[src/rtl/pipe_stage_chain.sv]
// Parametrised pipeline-register chain with per-stage flush, global stall and load-use hazard stall.
// Optional build macro PIPE_HAZARD_DETECT_EN enables hazard detection and the stall counter.
module pipe_stage_chain #(
  parameter int DATA_WIDTH     = 64,
  parameter int STAGES         = 3,
  parameter int REG_ADDR_WIDTH = 5
) (
  input  logic                      clk,
  input  logic                      reset,
  input  logic                      in_valid,
  input  logic [DATA_WIDTH-1:0]     in_data,
  input  logic [REG_ADDR_WIDTH-1:0] in_dst,
  input  logic                      in_dst_wr,
  input  logic                      in_load,
  input  logic [REG_ADDR_WIDTH-1:0] in_src1,
  input  logic [REG_ADDR_WIDTH-1:0] in_src2,
  input  logic                      stall_in,
  input  logic [STAGES-1:0]         flush_mask,
  output logic                      in_ready,
  output logic                      hazard,
  output logic [STAGES-1:0]         stage_valid,
  output logic                      out_valid,
  output logic [DATA_WIDTH-1:0]     out_data,
  output logic [REG_ADDR_WIDTH-1:0] out_dst,
  output logic                      out_dst_wr,
  output logic [31:0]               stall_count
);

  function automatic logic [31:0] satInc(input logic [31:0] v);
    return (v == 32'hFFFF_FFFF) ? v : v + 32'd1;
  endfunction

  logic [STAGES-1:0]         vldQ;
  logic [STAGES-1:0]         dstWrQ;
  logic [DATA_WIDTH-1:0]     dataQ [STAGES];
  logic [REG_ADDR_WIDTH-1:0] dstQ  [STAGES];
  logic                      hazardC;
  logic                      bubble0;

`ifdef PIPE_HAZARD_DETECT_EN
  logic [STAGES-1:0] loadQ;
  logic [31:0]       stallCnt;

  // Register 0 is hardwired to zero, so a load targeting it never creates a dependency.
  assign hazardC = in_valid & vldQ[0] & loadQ[0] & dstWrQ[0] & (dstQ[0] != '0)
                 & ((dstQ[0] == in_src1) | (dstQ[0] == in_src2));

  always_ff @(posedge clk or negedge reset) begin
    if (!reset) begin
      stallCnt <= '0;
    end else if (hazardC && !stall_in) begin
      stallCnt <= satInc(stallCnt);
    end
  end

  assign stall_count = stallCnt;
`else
  logic unusedHazardInputs;

  assign hazardC            = 1'b0;
  assign stall_count        = '0;
  assign unusedHazardInputs = ^{in_load, in_src1, in_src2, satInc(32'd0)};
`endif

  assign hazard   = hazardC;
  assign in_ready = ~stall_in & ~hazardC;
  // Stage 0 becomes a bubble on flush, or on advance with a hazard or an invalid input.
  assign bubble0  = flush_mask[0] | (~stall_in & (hazardC | ~in_valid));

  // stage 0: input capture
  always_ff @(posedge clk or negedge reset) begin
    if (!reset) begin
      vldQ[0]   <= 1'b0;
      dstWrQ[0] <= 1'b0;
      dataQ[0]  <= '0;
      dstQ[0]   <= '0;
`ifdef PIPE_HAZARD_DETECT_EN
      loadQ[0]  <= 1'b0;
`endif
    end else if (bubble0) begin
      vldQ[0]   <= 1'b0;
      dstWrQ[0] <= 1'b0;
      dataQ[0]  <= '0;
      dstQ[0]   <= '0;
`ifdef PIPE_HAZARD_DETECT_EN
      loadQ[0]  <= 1'b0;
`endif
    end else if (!stall_in) begin
      vldQ[0]   <= 1'b1;
      dstWrQ[0] <= in_dst_wr;
      dataQ[0]  <= in_data;
      dstQ[0]   <= in_dst;
`ifdef PIPE_HAZARD_DETECT_EN
      loadQ[0]  <= in_load;
`endif
    end
  end

  // stages 1..STAGES-1: shift from the previous stage
  always_ff @(posedge clk or negedge reset) begin
    if (!reset) begin
      for (int k = 1; k < STAGES; k++) begin
        vldQ[k]   <= 1'b0;
        dstWrQ[k] <= 1'b0;
        dataQ[k]  <= '0;
        dstQ[k]   <= '0;
`ifdef PIPE_HAZARD_DETECT_EN
        loadQ[k]  <= 1'b0;
`endif
      end
    end else begin
      for (int k = 1; k < STAGES; k++) begin
        if (flush_mask[k]) begin
          vldQ[k]   <= 1'b0;
          dstWrQ[k] <= 1'b0;
          dataQ[k]  <= '0;
          dstQ[k]   <= '0;
`ifdef PIPE_HAZARD_DETECT_EN
          loadQ[k]  <= 1'b0;
`endif
        end else if (!stall_in) begin
          vldQ[k]   <= vldQ[k-1];
          dstWrQ[k] <= dstWrQ[k-1];
          dataQ[k]  <= dataQ[k-1];
          dstQ[k]   <= dstQ[k-1];
`ifdef PIPE_HAZARD_DETECT_EN
          loadQ[k]  <= loadQ[k-1];
`endif
        end
      end
    end
  end

  assign stage_valid = vldQ;
  assign out_valid   = vldQ[STAGES-1];
  assign out_data    = dataQ[STAGES-1];
  assign out_dst     = dstQ[STAGES-1];
  assign out_dst_wr  = dstWrQ[STAGES-1];

endmodule

[config.mk]
export PLATFORM = asap7
export DESIGN_NAME = pipe_stage_chain
export DESIGN_NICKNAME = d
export VERILOG_FILES = /design/src/rtl/pipe_stage_chain.sv
export SDC_FILE = /design/constraint.sdc
export NUM_CORES = 1
export LEC_CHECK = 0
export BUFFER_PORTS_ARGS = -buffer_cell BUFx2_ASAP7_75t_R
export CAP_MARGIN = 20
export CORE_MARGIN = 2
export CORE_UTILIZATION = 30
export CORNER = TC
export CTS_CLUSTER_SIZE = 16
export DETAILED_ROUTE_END_ITERATION = 16
export GPL_TIMING_DRIVEN = 0
export PLACE_DENSITY = 0.51
export SLEW_MARGIN = 20
export SYNTH_ARGS = -nofsm -noshare
export SYNTH_HDL_FRONTEND = slang
export SYNTH_SLANG_ARGS = --single-unit
export TNS_END_PERCENT = 1
[constraint.sdc]
# times in ps, capacitances in fF
create_clock -name clk -period 191 [get_ports clk]
set_clock_uncertainty 20 [all_clocks]
set_input_delay 0 -clock clk [delete_from_list [all_inputs] [get_ports clk]]
set_output_delay 0 -clock clk [all_outputs]
set_load 0.5 [all_outputs]
-- Yosys cells after proc, flatten, opt, wreduce, memory -nomap -nowiden
Index checks and enable logic that the tools add are counted.
- equal/unequal tests: 3
- mux-type cells: 24
- bitwise operators: 4
- operator list (kind ; number):
    $mux 64 ; 6
    $mux 5 ; 6
    $mux 1 ; 12
    $ne 2x1->1 const B ; 3
    $not 1->1 ; 2
    $and 1x1->1 ; 1
    $or 1x1->1 ; 1
- register bits after elaboration: 213
- input bits: 88
- output and inout bits: 108
- word-level logic and storage cells: 43

-- Logic depth before layout (Yosys ltp)
Gate-level depths: netlist of run 1.
- depth in word-level cells: 4
- mapped depth: 6
- depth with buffers taken out: 3

-- Worst setup path before layout of run 1
No wires, ideal clock.
- kind: input to register
- from: input stall_in
- to: register dataQ, in the netlist out_data[0]
- library setup time: 19.6 ps
- arrival time: 108.0 ps
- data required time: 151.4 ps
- path slack: 43.4 ps
- stages on the path: 5
- buffers on the path: 3
- cell sequence: BUFx6f INVx4 BUFx12f BUFx2 OA211x2
- cells in the longest elaborated chain, start to end: 1
- ends and longest elaborated chain (what ; RTL line ; text):
    start, declared ; 17 ; input logic stall_in,
    $ne 2x1->1 (no source line) ; n/a ;
    end signal, assigned by index ; 124 ; dataQ[k] <= dataQ[k-1];
    end, declared ; 35 ; logic [DATA_WIDTH-1:0] dataQ [STAGES];
No other way between the ends.
A chain may end at the register's enable or synchronous reset.

-- Worst setup path in the final report of run 1
- from: register vldQ[2], in the netlist out_valid
- to: output stage_valid[2]
- RTL lines (what ; RTL line ; text):
    start, declared ; 33 ; logic [STAGES-1:0] vldQ;
    start signal, assigned by index ; 122 ; vldQ[k] <= vldQ[k-1];
    end, declared ; 21 ; output logic [STAGES-1:0] stage_valid,
No word-level cell between the ends.

==> impl_results.md, run 1 <==
* Routed WL per cell at 1.94 um
* CP Capture Type: primary output
* Fraction of registers with async set or reset after synthesis at between 90% and 100%
* Final setup vio count at 74
* # diodes at 0
* # rows at 80
* Clock tree buffer depth at 3
* IO Port Bufs at 150
* Final wirelength at around 3600 um
* Fin crit share at 113%
* Pwr per Cell Area at between 10000 and 15000 nW/um^2
* Final Cell Area at 205 um^2
* Total Routing Usage GR at approximately 6.3%
* Post-synth design cell area at between 100 and 150 um^2
* Worst reg2reg path depth at 4
* Top cell type's share of synthesized area at a little under three fifths
* Critical Path RT at approximately 170 ps
* Inst Count DP at ~1500
* Library cells used by synthesis at 17
* Worst slew margin at between 40% and 50%
* Max Fanout on Critical Path at 2
* Final nets at approximately 1800
* Post-Place Worst Slack at -22.6 ps
* Layout area overhead at 41.8%
* CP Class: register to primary output
* Area leader, netlist: DFFASRHQNx1
* Hold WC Path Type: input pin to register
* WHS Endpoint: out_dst_wr
* Fmax at approximately 4600 MHz
* Vias in the first global route at about 10000
* Worst r2r dst: stage_valid[0]
* CP Launch Type: register
* Failing checks: negative setup slack
* Hold path start: flush_mask[2]
* Max-cap violations at 0
* Clock root buffer: BUFx8
* Synth top cells by count: DFFASRHQNx1 (213), BUFx2 (157), INVx1 (145), NAND2x1 (142), OA211x2 (142)
* Share of layout cells above drive strength 1 at 52.7%
* Most frequent cell after synthesis: DFFASRHQNx1
* Status: finished with violations
* Slew at the pin with the worst max-slew slack at ~170 ps
* CTS buffer count at 17
* Clock Latency Late Sink at 83 ps
* Dpl hpwl at 2550 um
* Register-to-Register Setup Slack at 18 ps
* DRT iter0 DRCs at 207
* Vias at 11120
* RSZ-0062 raised after global routing: yes
* Critical R2R Launch: stage_valid[0]
* Largest net degree at the start of global routing at just under 80
* Fin. max-slew vios at 0
* Leakage at between 150 and 200 nW
* Clock Pin Slew Worst Setup and Hold Paths at between 10 and 15 ps
* Fin crit period at around 220 ps
* Global-route wire length before repair at ~5500 um
* Die height at roughly 26 um
* CTS tree: built
* Final hold vios at 0
* CTS sink cnt at around 210
* Peak supply drop at ~7.3 mV
* Post-synthesis sequential area ratio at 55.7%
* Antenna-violating nets left at 0
* Post-route insts no fill at 1880
* Core area at around 470 um^2
* Avg Cell Area, Syn at about 0.15 um^2
* Die width at 26.0 um
* Area of the die at ~670 um^2
* DR vias/cell at 5.91
* I/O pins at just under 200
* Yosys warning total at 1
* Worst Path Arrival at just under 200 ps
* Setup ws final at -25.7 ps
* DRC viols at 0
* Syn Inst Count at between 900 and 1000
* Gr ovfl total at 0
* H-tree Lvls at 1
* RD Place Congestion at about 0.53
* Synth area leaders: DFFASRHQNx1 (56%), OA211x2 (11%), NAND2x1 (8.6%), BUFx2 (7.9%), AO32x1 (5.6%)
* Ys flop type: DFFASRHQNx1
* Initial Util at a little under a third
* Worst Hold Depth at 4
* Placed cell areas at around 170 um^2
* Synth Register Bits at 213
* DR pass1 iterations at 4
* Final Power at about 2.6 mW
-- critical path: stages (launching register included) --
cell and delay (ps):
DFFASRHQNx1 64, INVx2 16, BUFx3 19, BUFx3 15
-- worst max path at each step --
| stage | cells past startpoint | slack [ps] | endpoint | start |
|---|---|---|---|---|
| 2_1_floorplan | 5 | 43 | out_data[0] | stall_in |
| 3_5_place_dp | 6 | -23 | dataQ[160] | flush_mask[0] |
| 4_1_cts | 3 | -32 | stage_valid[2] | out_valid |
| 6_report | 3 | -26 | stage_valid[2] | out_valid |
| 3_3_place_gp | 1 | -231 | out_data[50] | reset |
| 5_1_grt | 3 | -36 | stage_valid[2] | out_valid |
-- routing by layer --
metal | vias up | GRT usage, % | wire length [um]
M1 | 4327 | - | -
M2 | 6162 | 13.8 | 1400
M3 | 472 | 13.6 | 1840
M4 | 159 | 1.46 | 228
M5 | 0 | 1.95 | 172
M6 | 0 | 0 | 0
M7 | - | 0 | 0
-- layout by cell type, fill, tap and decap left out --
cell type,n
BUFx2,500
DFFASRHQNx1,213
TIEHIx1,213
INVx1,142
NAND2x1,142
OA211x2,142
BUFx3,138
AND2x2,71
AO32x1,70
TIELOx1,33
BUFx6f,23
BUFx16f,14
BUFx8,5
INVx2,4
BUFx12f,3
BUFx24,2
INVx4,1
BUFx4f,1
AND2x4,1
OA21x2,1
INVx8,1
-- final cells by class --
| class | count | area [um^2] |
|---|---|---|
| clock inverters | 1 | 0.146 |
| tie cells | 246 | 10.8 |
| repair buffers | 490 | 39.0 |
| flip-flops and latches | 213 | 80.7 |
| inverters | 147 | 6.53 |
| multi-input cells | 427 | 43.6 |
| well taps | 160 | 4.67 |
| plain buffers | 178 | 15.0 |
| fillers | 2412 | 267 |
| clock buffers | 18 | 5.09 |
-- logic make-up (layout without fill, tap and decap cells) --
family	after synthesis	count (layout)	share of synthesized area (%)
buf+inv	325	834	14.1
simple gates	214	214	13.0
compound gates	213	213	17.1
flops	213	213	55.7
other cells	2	246	0.0604
-- repair_timing --
item / 4_1_cts / 5_1_grt
gates cloned: 0 / 0
hold buffers: 309 / 28
endpoints found under the hold margin: 396 / 28
endpoints found under the setup margin: 74 / 74
setup buffers: 1 / 0
-- state kept, by name, indices dropped and copies added, names as in the netlist --
| signal | flops |
|---|---|
| dataQ | 128 |
| dstQ | 10 |
| dstWrQ | 2 |
| out_data | 64 |
| out_dst | 5 |
| out_dst_wr | 1 |
| out_valid | 1 |
| stage_valid | 2 |
-- metrics by stage --
stage	hold slack (ps)	utilization, %	setup TNS [ps]
floorplan	-41.2	-	0
global placement	20.7	36.2	-45654
detailed placement	-7.17	36.4	-356
CTS	-3.33	43.0	-1527
global route	-0.292	43.5	-1882
finish	1.36	43.5	-1114
-- power breakdown --
part / leakage (nW) / switching [mW] / internal [mW]
clock network: 8.15 / 0.466 / 0.564
logic: 113 / 0.260 / 0.318
registers: 32.4 / 0.0329 / 0.926
total: 153 / 0.759 / 1.81
(Power assumes the default switching activity.)
==> inputs of run 2 (changes only) <==
- MAX_ROUTING_LAYER: unset -> M5
==> run 2 against run 1 <==
The run ends with negative hold slack, negative setup slack unresolved. Non-clock buffer count up 1. Power about the same. Sequential cell count unchanged.
==> impl_results.md, run 2 (same netlist as run 1, synthesis figures left out) <==
* Status: finished with violations
* Failing checks: negative hold slack, negative setup slack
* Vias at 11112 (-0.072%)
* CTS tree: built
* Antenna-violating nets left at 0 (unchanged)
* # rows at 80 (unchanged)
* Clock root buffer: BUFx8
* Post-Place Worst Slack at -22.7 ps (-0.0570 ps)
* CP Capture Type: primary output
* Max reg flops at 128 (unchanged)
* CTS sink cnt at 213 (unchanged)
* Leading cell types in the layout, fill and taps excluded: BUFx2 (501), DFFASRHQNx1 (213), TIEHIx1 (213)
* Slew at the pin with the worst max-slew slack at 168 ps (-3.01 ps)
* Peak supply drop at 7.34 mV (about the same)
* Clock Pin Slew Worst Setup and Hold Paths at 14 ps (about the same)
* Hold Worst Slack at -0.814 ps (-2.18 ps)
* DR vias/cell at 5.91 (-0.13%)
* Final wirelength at 3660 um (+0.25%)
* Fin crit share at 114% (+0.21 points)
* Core area at 472 um^2 (unchanged)
* Setup ws final at -26.1 ps (-0.398 ps)
* Leakage at 153 nW (about the same)
* Final hold vios at 1 (+1)
* Register-to-Register Setup Slack at 18 ps (about the same)
* Setup TNS at -1111 ps (+2.86 ps)
* DR pass1 iterations at 4 (unchanged)
* Clock Latency Late Sink at 83 ps (about the same)
* Fin. max-slew vios at 0 (unchanged)
* Fmax at 4610 MHz (-0.18%)
* Gr ovfl total at 0 (unchanged)
* Final setup vio count at 74 (unchanged)
* Final Power at 2.57 mW (about the same)
* DRT iter0 DRCs at 207 (unchanged)
* H-tree Lvls at 1 (unchanged)
* Clock tree buffer depth at 3 (unchanged)
* Max Fanout on Critical Path at 2 (unchanged)
* Die height at 26.0 um (unchanged)
* Global-route wire length before repair at 5500 um (-0.60%)
* # diodes at 0 (unchanged)
* Most common cell after layout, fill and taps aside: BUFx2
* Hold WC Path Type: input pin to register
* Layout area overhead at 41.9% (about the same)
* Routed WL per cell at 1.94 um (+0.19%)
* Max-cap violations at 0 (unchanged)
* Final nets at 1809 (+0.055%)
* I/O pins at 196 (unchanged)
* RD Place Congestion at 0.574 (+7.4%)
* RSZ-0062 raised after global routing: yes
* Pwr per Cell Area at 12500 nW/um^2 (about the same)
* CP Class: register to primary output
* Vias in the first global route at 10454 (+0.52%)
* Die width at 26.0 um (unchanged)
* Initial Util at 30.7% (unchanged)
* IO Port Bufs at 150 (unchanged)
* Dpl hpwl at 2550 um (unchanged)
* DRC viols at 0 (unchanged)
* Critical Path RT at 171 ps (about the same)
* Largest net degree at the start of global routing at 79 (unchanged)
* CTS buffer count at 17 (unchanged)
* Total Routing Usage GR at 8.25% (+1.9 points)
* CP Launch Type: register
* Area of the die at 675 um^2 (unchanged)
* Worst Path Arrival at 197 ps (about the same)
* Worst slew margin at 47.4% (+0.94 points)
* Fin crit period at 217 ps (+0.398 ps)
* Share of layout cells above drive strength 1 at 52.8% (about the same)
* Most flop-heavy register: dataQ
[run 2: routing by layer]
layer  vias up  global-route usage [%]  wire (um)
M1        4329                       -          -
M2        6157                    13.8       1400
M3         473                    13.3       1820
M4         153                    1.51        244
M5           0                    2.20        188
M6           0                       -          0
M7           -                       -          0
[run 2: layout make-up]
type | count | area [um^2]
timing repair buffer | 491 | 39.0
clock inverter | 1 | 0.146
tie | 246 | 10.8
sequential | 213 | 80.7
inverter | 147 | 6.53
multi-input combinational | 427 | 43.6
clock buffer | 18 | 5.09
buffer | 178 | 15.0
fill | 2409 | 267
tap | 160 | 4.67
[run 2: repair_timing]
item / 4_1_cts / 5_1_grt
hold buffers: 309 / 29
endpoints found under the setup margin: 74 / 74
cloned: 0 / 0
pin swaps: 0 / 0
endpoints found under the hold margin: 396 / 29
setup buffers: 1 / 0
[run 2: per-stage QoR]
| step | hold slack, ps | std cells | utilization, % | area [um^2] |
|---|---|---|---|---|
| floorplan | -41.2 | 1211 | - | 156 |
| global placement | 20.7 | 1521 | 36.2 | 171 |
| detailed placement | -7.13 | 1523 | 36.4 | 172 |
| CTS | -3.40 | 1852 | 43.0 | 203 |
| global route | 0.0610 | 1881 | 43.5 | 206 |
| finish | -0.814 | 1881 | 43.5 | 206 |
[run 2: worst paths after layout]
check	from	endpoint	cells past startpoint
worst max-delay path	out_valid	stage_valid[2]	3
worst min-delay path	flush_mask[2]	out_dst_wr	4
worst max register to register	stage_valid[0]	stage_valid[0]	4
worst min register to register	dataQ[160]	dataQ[96]	2
max in group asynchronous	reset	out_data[4]	8
min in group asynchronous	reset	out_valid	7
[run 2: report_power, final]
part / internal (mW) / total (mW) / leakage (nW) / switching [mW]
Clock: 0.564 / 1.03 / 8.15 / 0.466
Sequential: 0.926 / 0.959 / 32.4 / 0.0330
Combinational: 0.318 / 0.578 / 113 / 0.260
Total: 1.81 / 2.57 / 153 / 0.759
[run 2: worst max-delay path, stage by stage (launching register included)]
cell and delay [ps]:
DFFASRHQNx1 64, INVx2 16, BUFx3 19, BUFx3 15
==> inputs of run 3 (changes only) <==
- CORE_MARGIN: 2 -> 1
==> run 3 against run 2 <==
The run ends with negative setup slack unresolved. First-iteration DRC count decreased by 12%. Critical path type unchanged. Clock power is essentially flat. Critical path depth did not move. Clock-buffer cell count decreased by 1. Via count down 2.0%. Largest cell class unchanged. Setup slack worse by 0.19 ps. Power decreased by 0.53%.
==> impl_results.md, run 3 (same netlist as run 1, synthesis figures left out) <==
* Crit path from: out_valid
* Most common cell after layout, fill and taps aside: BUFx2
* Setup ws final at -26.3 ps (-0.186 ps)
* # diodes at 0 (unchanged)
* Peak supply drop at 6.44 mV (-12%)
* Crit path capture: stage_valid[2]
* DR vias/cell at 5.79 (-1.9%)
* Clock Latency Late Sink at 84 ps (about the same)
* Fin. max-slew vios at 0 (unchanged)
* Final hold vios at 0 (-1)
* Clock Pin Slew Worst Setup and Hold Paths at 13 ps (about the same)
* Clock root buffer: BUFx8
* Largest net degree at the start of global routing at 84 (+6.3%)
* Core area at 479 um^2 (+1.5%)
* Hold WC Path Type: input pin to register
* DR pass1 iterations at 4 (unchanged)
* Worst slew margin at 38.6% (-8.8 points)
* Clock tree buffer depth at 3 (unchanged)
* Layout area overhead at 41.2%
* Worst reg2reg path depth at 4 (unchanged)
* Share of layout cells above drive strength 1 at 52.9% (+0.092 points)
* Hold Worst Slack at 2.12 ps (+2.93 ps)
* CTS tree: built
* Final nets at 1807 (-0.11%)
* CTS buffer count at 17 (unchanged)
* Final Cell Area at 205 um^2 (-0.48%)
* Inst Count DP at 1525 (+0.13%)
* Die height at 24.0 um (-7.7%)
* Fmax at 4600 MHz (about the same)
* Critical R2R Launch: stage_valid[0]
* Register-to-Register Setup Slack at 19 ps (about the same)
* Worst r2r dst: stage_valid[0]
* Area of the die at 575 um^2 (-15%)
* Global-route wire length before repair at 5350 um (-2.6%)
* Failing checks: negative setup slack
* CP Class: register to primary output
* RD Place Congestion at 0.583 (+1.6%)
* IO Port Bufs at 150 (unchanged)
* Multi-input combinational cell area at 43.6 um^2 (unchanged)
* Leakage at 151 nW (-1.7%)
* Max-cap violations at 0 (unchanged)
* Dpl hpwl at 2370 um (-7.2%)
* Initial Util at 30.2% (-0.45 points)
* Fin crit share at 114% (about the same)
* Most flop-heavy register: dataQ
* Max reg flops at 128 (unchanged)
* Gr ovfl total at 0 (unchanged)
* Final setup vio count at 74 (unchanged)
* Fin crit period at 217 ps (+0.186 ps)
* CTS sink cnt at 213 (unchanged)
* CP Capture Type: primary output
* I/O pins at 196 (unchanged)
* Vias in the first global route at 10271 (-1.8%)
* Max Fanout on Critical Path at 2 (unchanged)
* Placed cell areas at 172 um^2 (about the same)
* Post-route insts no fill at 1880 (-0.053%)
* Leading cell types in the layout, fill and taps excluded: BUFx2 (498), DFFASRHQNx1 (213), TIEHIx1 (213), BUFx3 (156)
* Routed WL per cell at 1.82 um (-6.4%)
* Final wirelength at 3420 um (-6.5%)
* Total Routing Usage GR at 9.38% (+1.1 points)
* Pwr per Cell Area at 12500 nW/um^2 (about the same)
* Antenna-violating nets left at 0 (unchanged)
* Slew at the pin with the worst max-slew slack at 197 ps (+28.3 ps)
* Core Util, Final at 42.7% (-0.85 points)
* Vias at 10893 (-2.0%)
* DRT iter0 DRCs at 183 (-12%)
* Status: finished with violations
* CP Launch Type: register
* # rows at 81 (+1.3%)
* Critical Path RT at 171 ps (about the same)
* Worst Path Arrival at 197 ps (about the same)
* RSZ-0062 raised after global routing: yes
* Die width at 24.0 um (-7.7%)
* DRC viols at 0 (unchanged)
* FF+latch area at 80.7 um^2 (unchanged)
* Fillers at 2463 (+2.2%)
* H-tree Lvls at 1 (unchanged)
[run 3: cell types whose count changed in the layout (fill, tap and decap cells not counted), sizes merged]
cell     delta
INV         -1
CKINVDC     +1
BUF         -3
[run 3: area by class of cell]
class / instances / area share [%]
timing repair buffer: 489 / 18.5
tap: 162 / 2.31
clock buffer: 17 / 2.45
inverter: 147 / 3.21
sequential: 213 / 39.5
tie: 246 / 5.26
multi-input combinational: 427 / 21.3
clock inverter: 1 / 0.157
buffer: 178 / 7.32
[run 3: worst min path at each step]
| stage | start | end | cells after the start |
|---|---|---|---|
| 3_5_place_dp | reset | dataQ[79] | 1 |
| 4_1_cts | in_data[56] | dataQ[184] | 7 |
| 3_3_place_gp | in_data[59] | dataQ[187] | 3 |
| 5_1_grt | in_data[26] | dataQ[154] | 7 |
| 6_report | in_data[57] | dataQ[185] | 7 |
| 2_1_floorplan | reset | dataQ[100] | 0 |
[run 3: per-layer routing]
metal	vias up	wire, um	track usage (%)
M2	5949	1340	16.2
M4	154	185	1.28
M3	466	1740	15.5
M7	-	0	-
M5	0	153	1.98
M1	4324	-	-
M6	0	0	-
[run 3: where the power goes]
group,internal [mW],total [mW],switching (mW),leakage [nW]
logic,0.311,0.567,0.256,110
registers,0.926,0.959,0.0327,32.4
clock network,0.560,1.03,0.469,8.09
[run 3: per-stage QoR]
step                      setup WS, ps  TNS, ps  power (mW)
after global routing             -35.5    -1827        2.66
after global placement            -224   -45295        1.41
after floorplan                   43.4        0        1.28
final                            -26.3    -1130        2.55
after CTS                        -31.6    -1507        2.57
after detailed placement         -25.0     -443        1.41
[run 3: repair_timing]
| item | CTS | global route |
|---|---|---|
| hold endpoints to repair | 402 | 26 |
| hold buffers | 310 | 26 |
| pin swaps | 0 | 0 |
| setup endpoints to repair | 74 | 74 |
| setup buffers | 1 | 0 |
[run 3: worst max-delay path, stage by stage (launching register included)]
cell and delay [ps]:
DFFASRHQNx1 64, INVx2 16, BUFx3 19, BUFx3 15
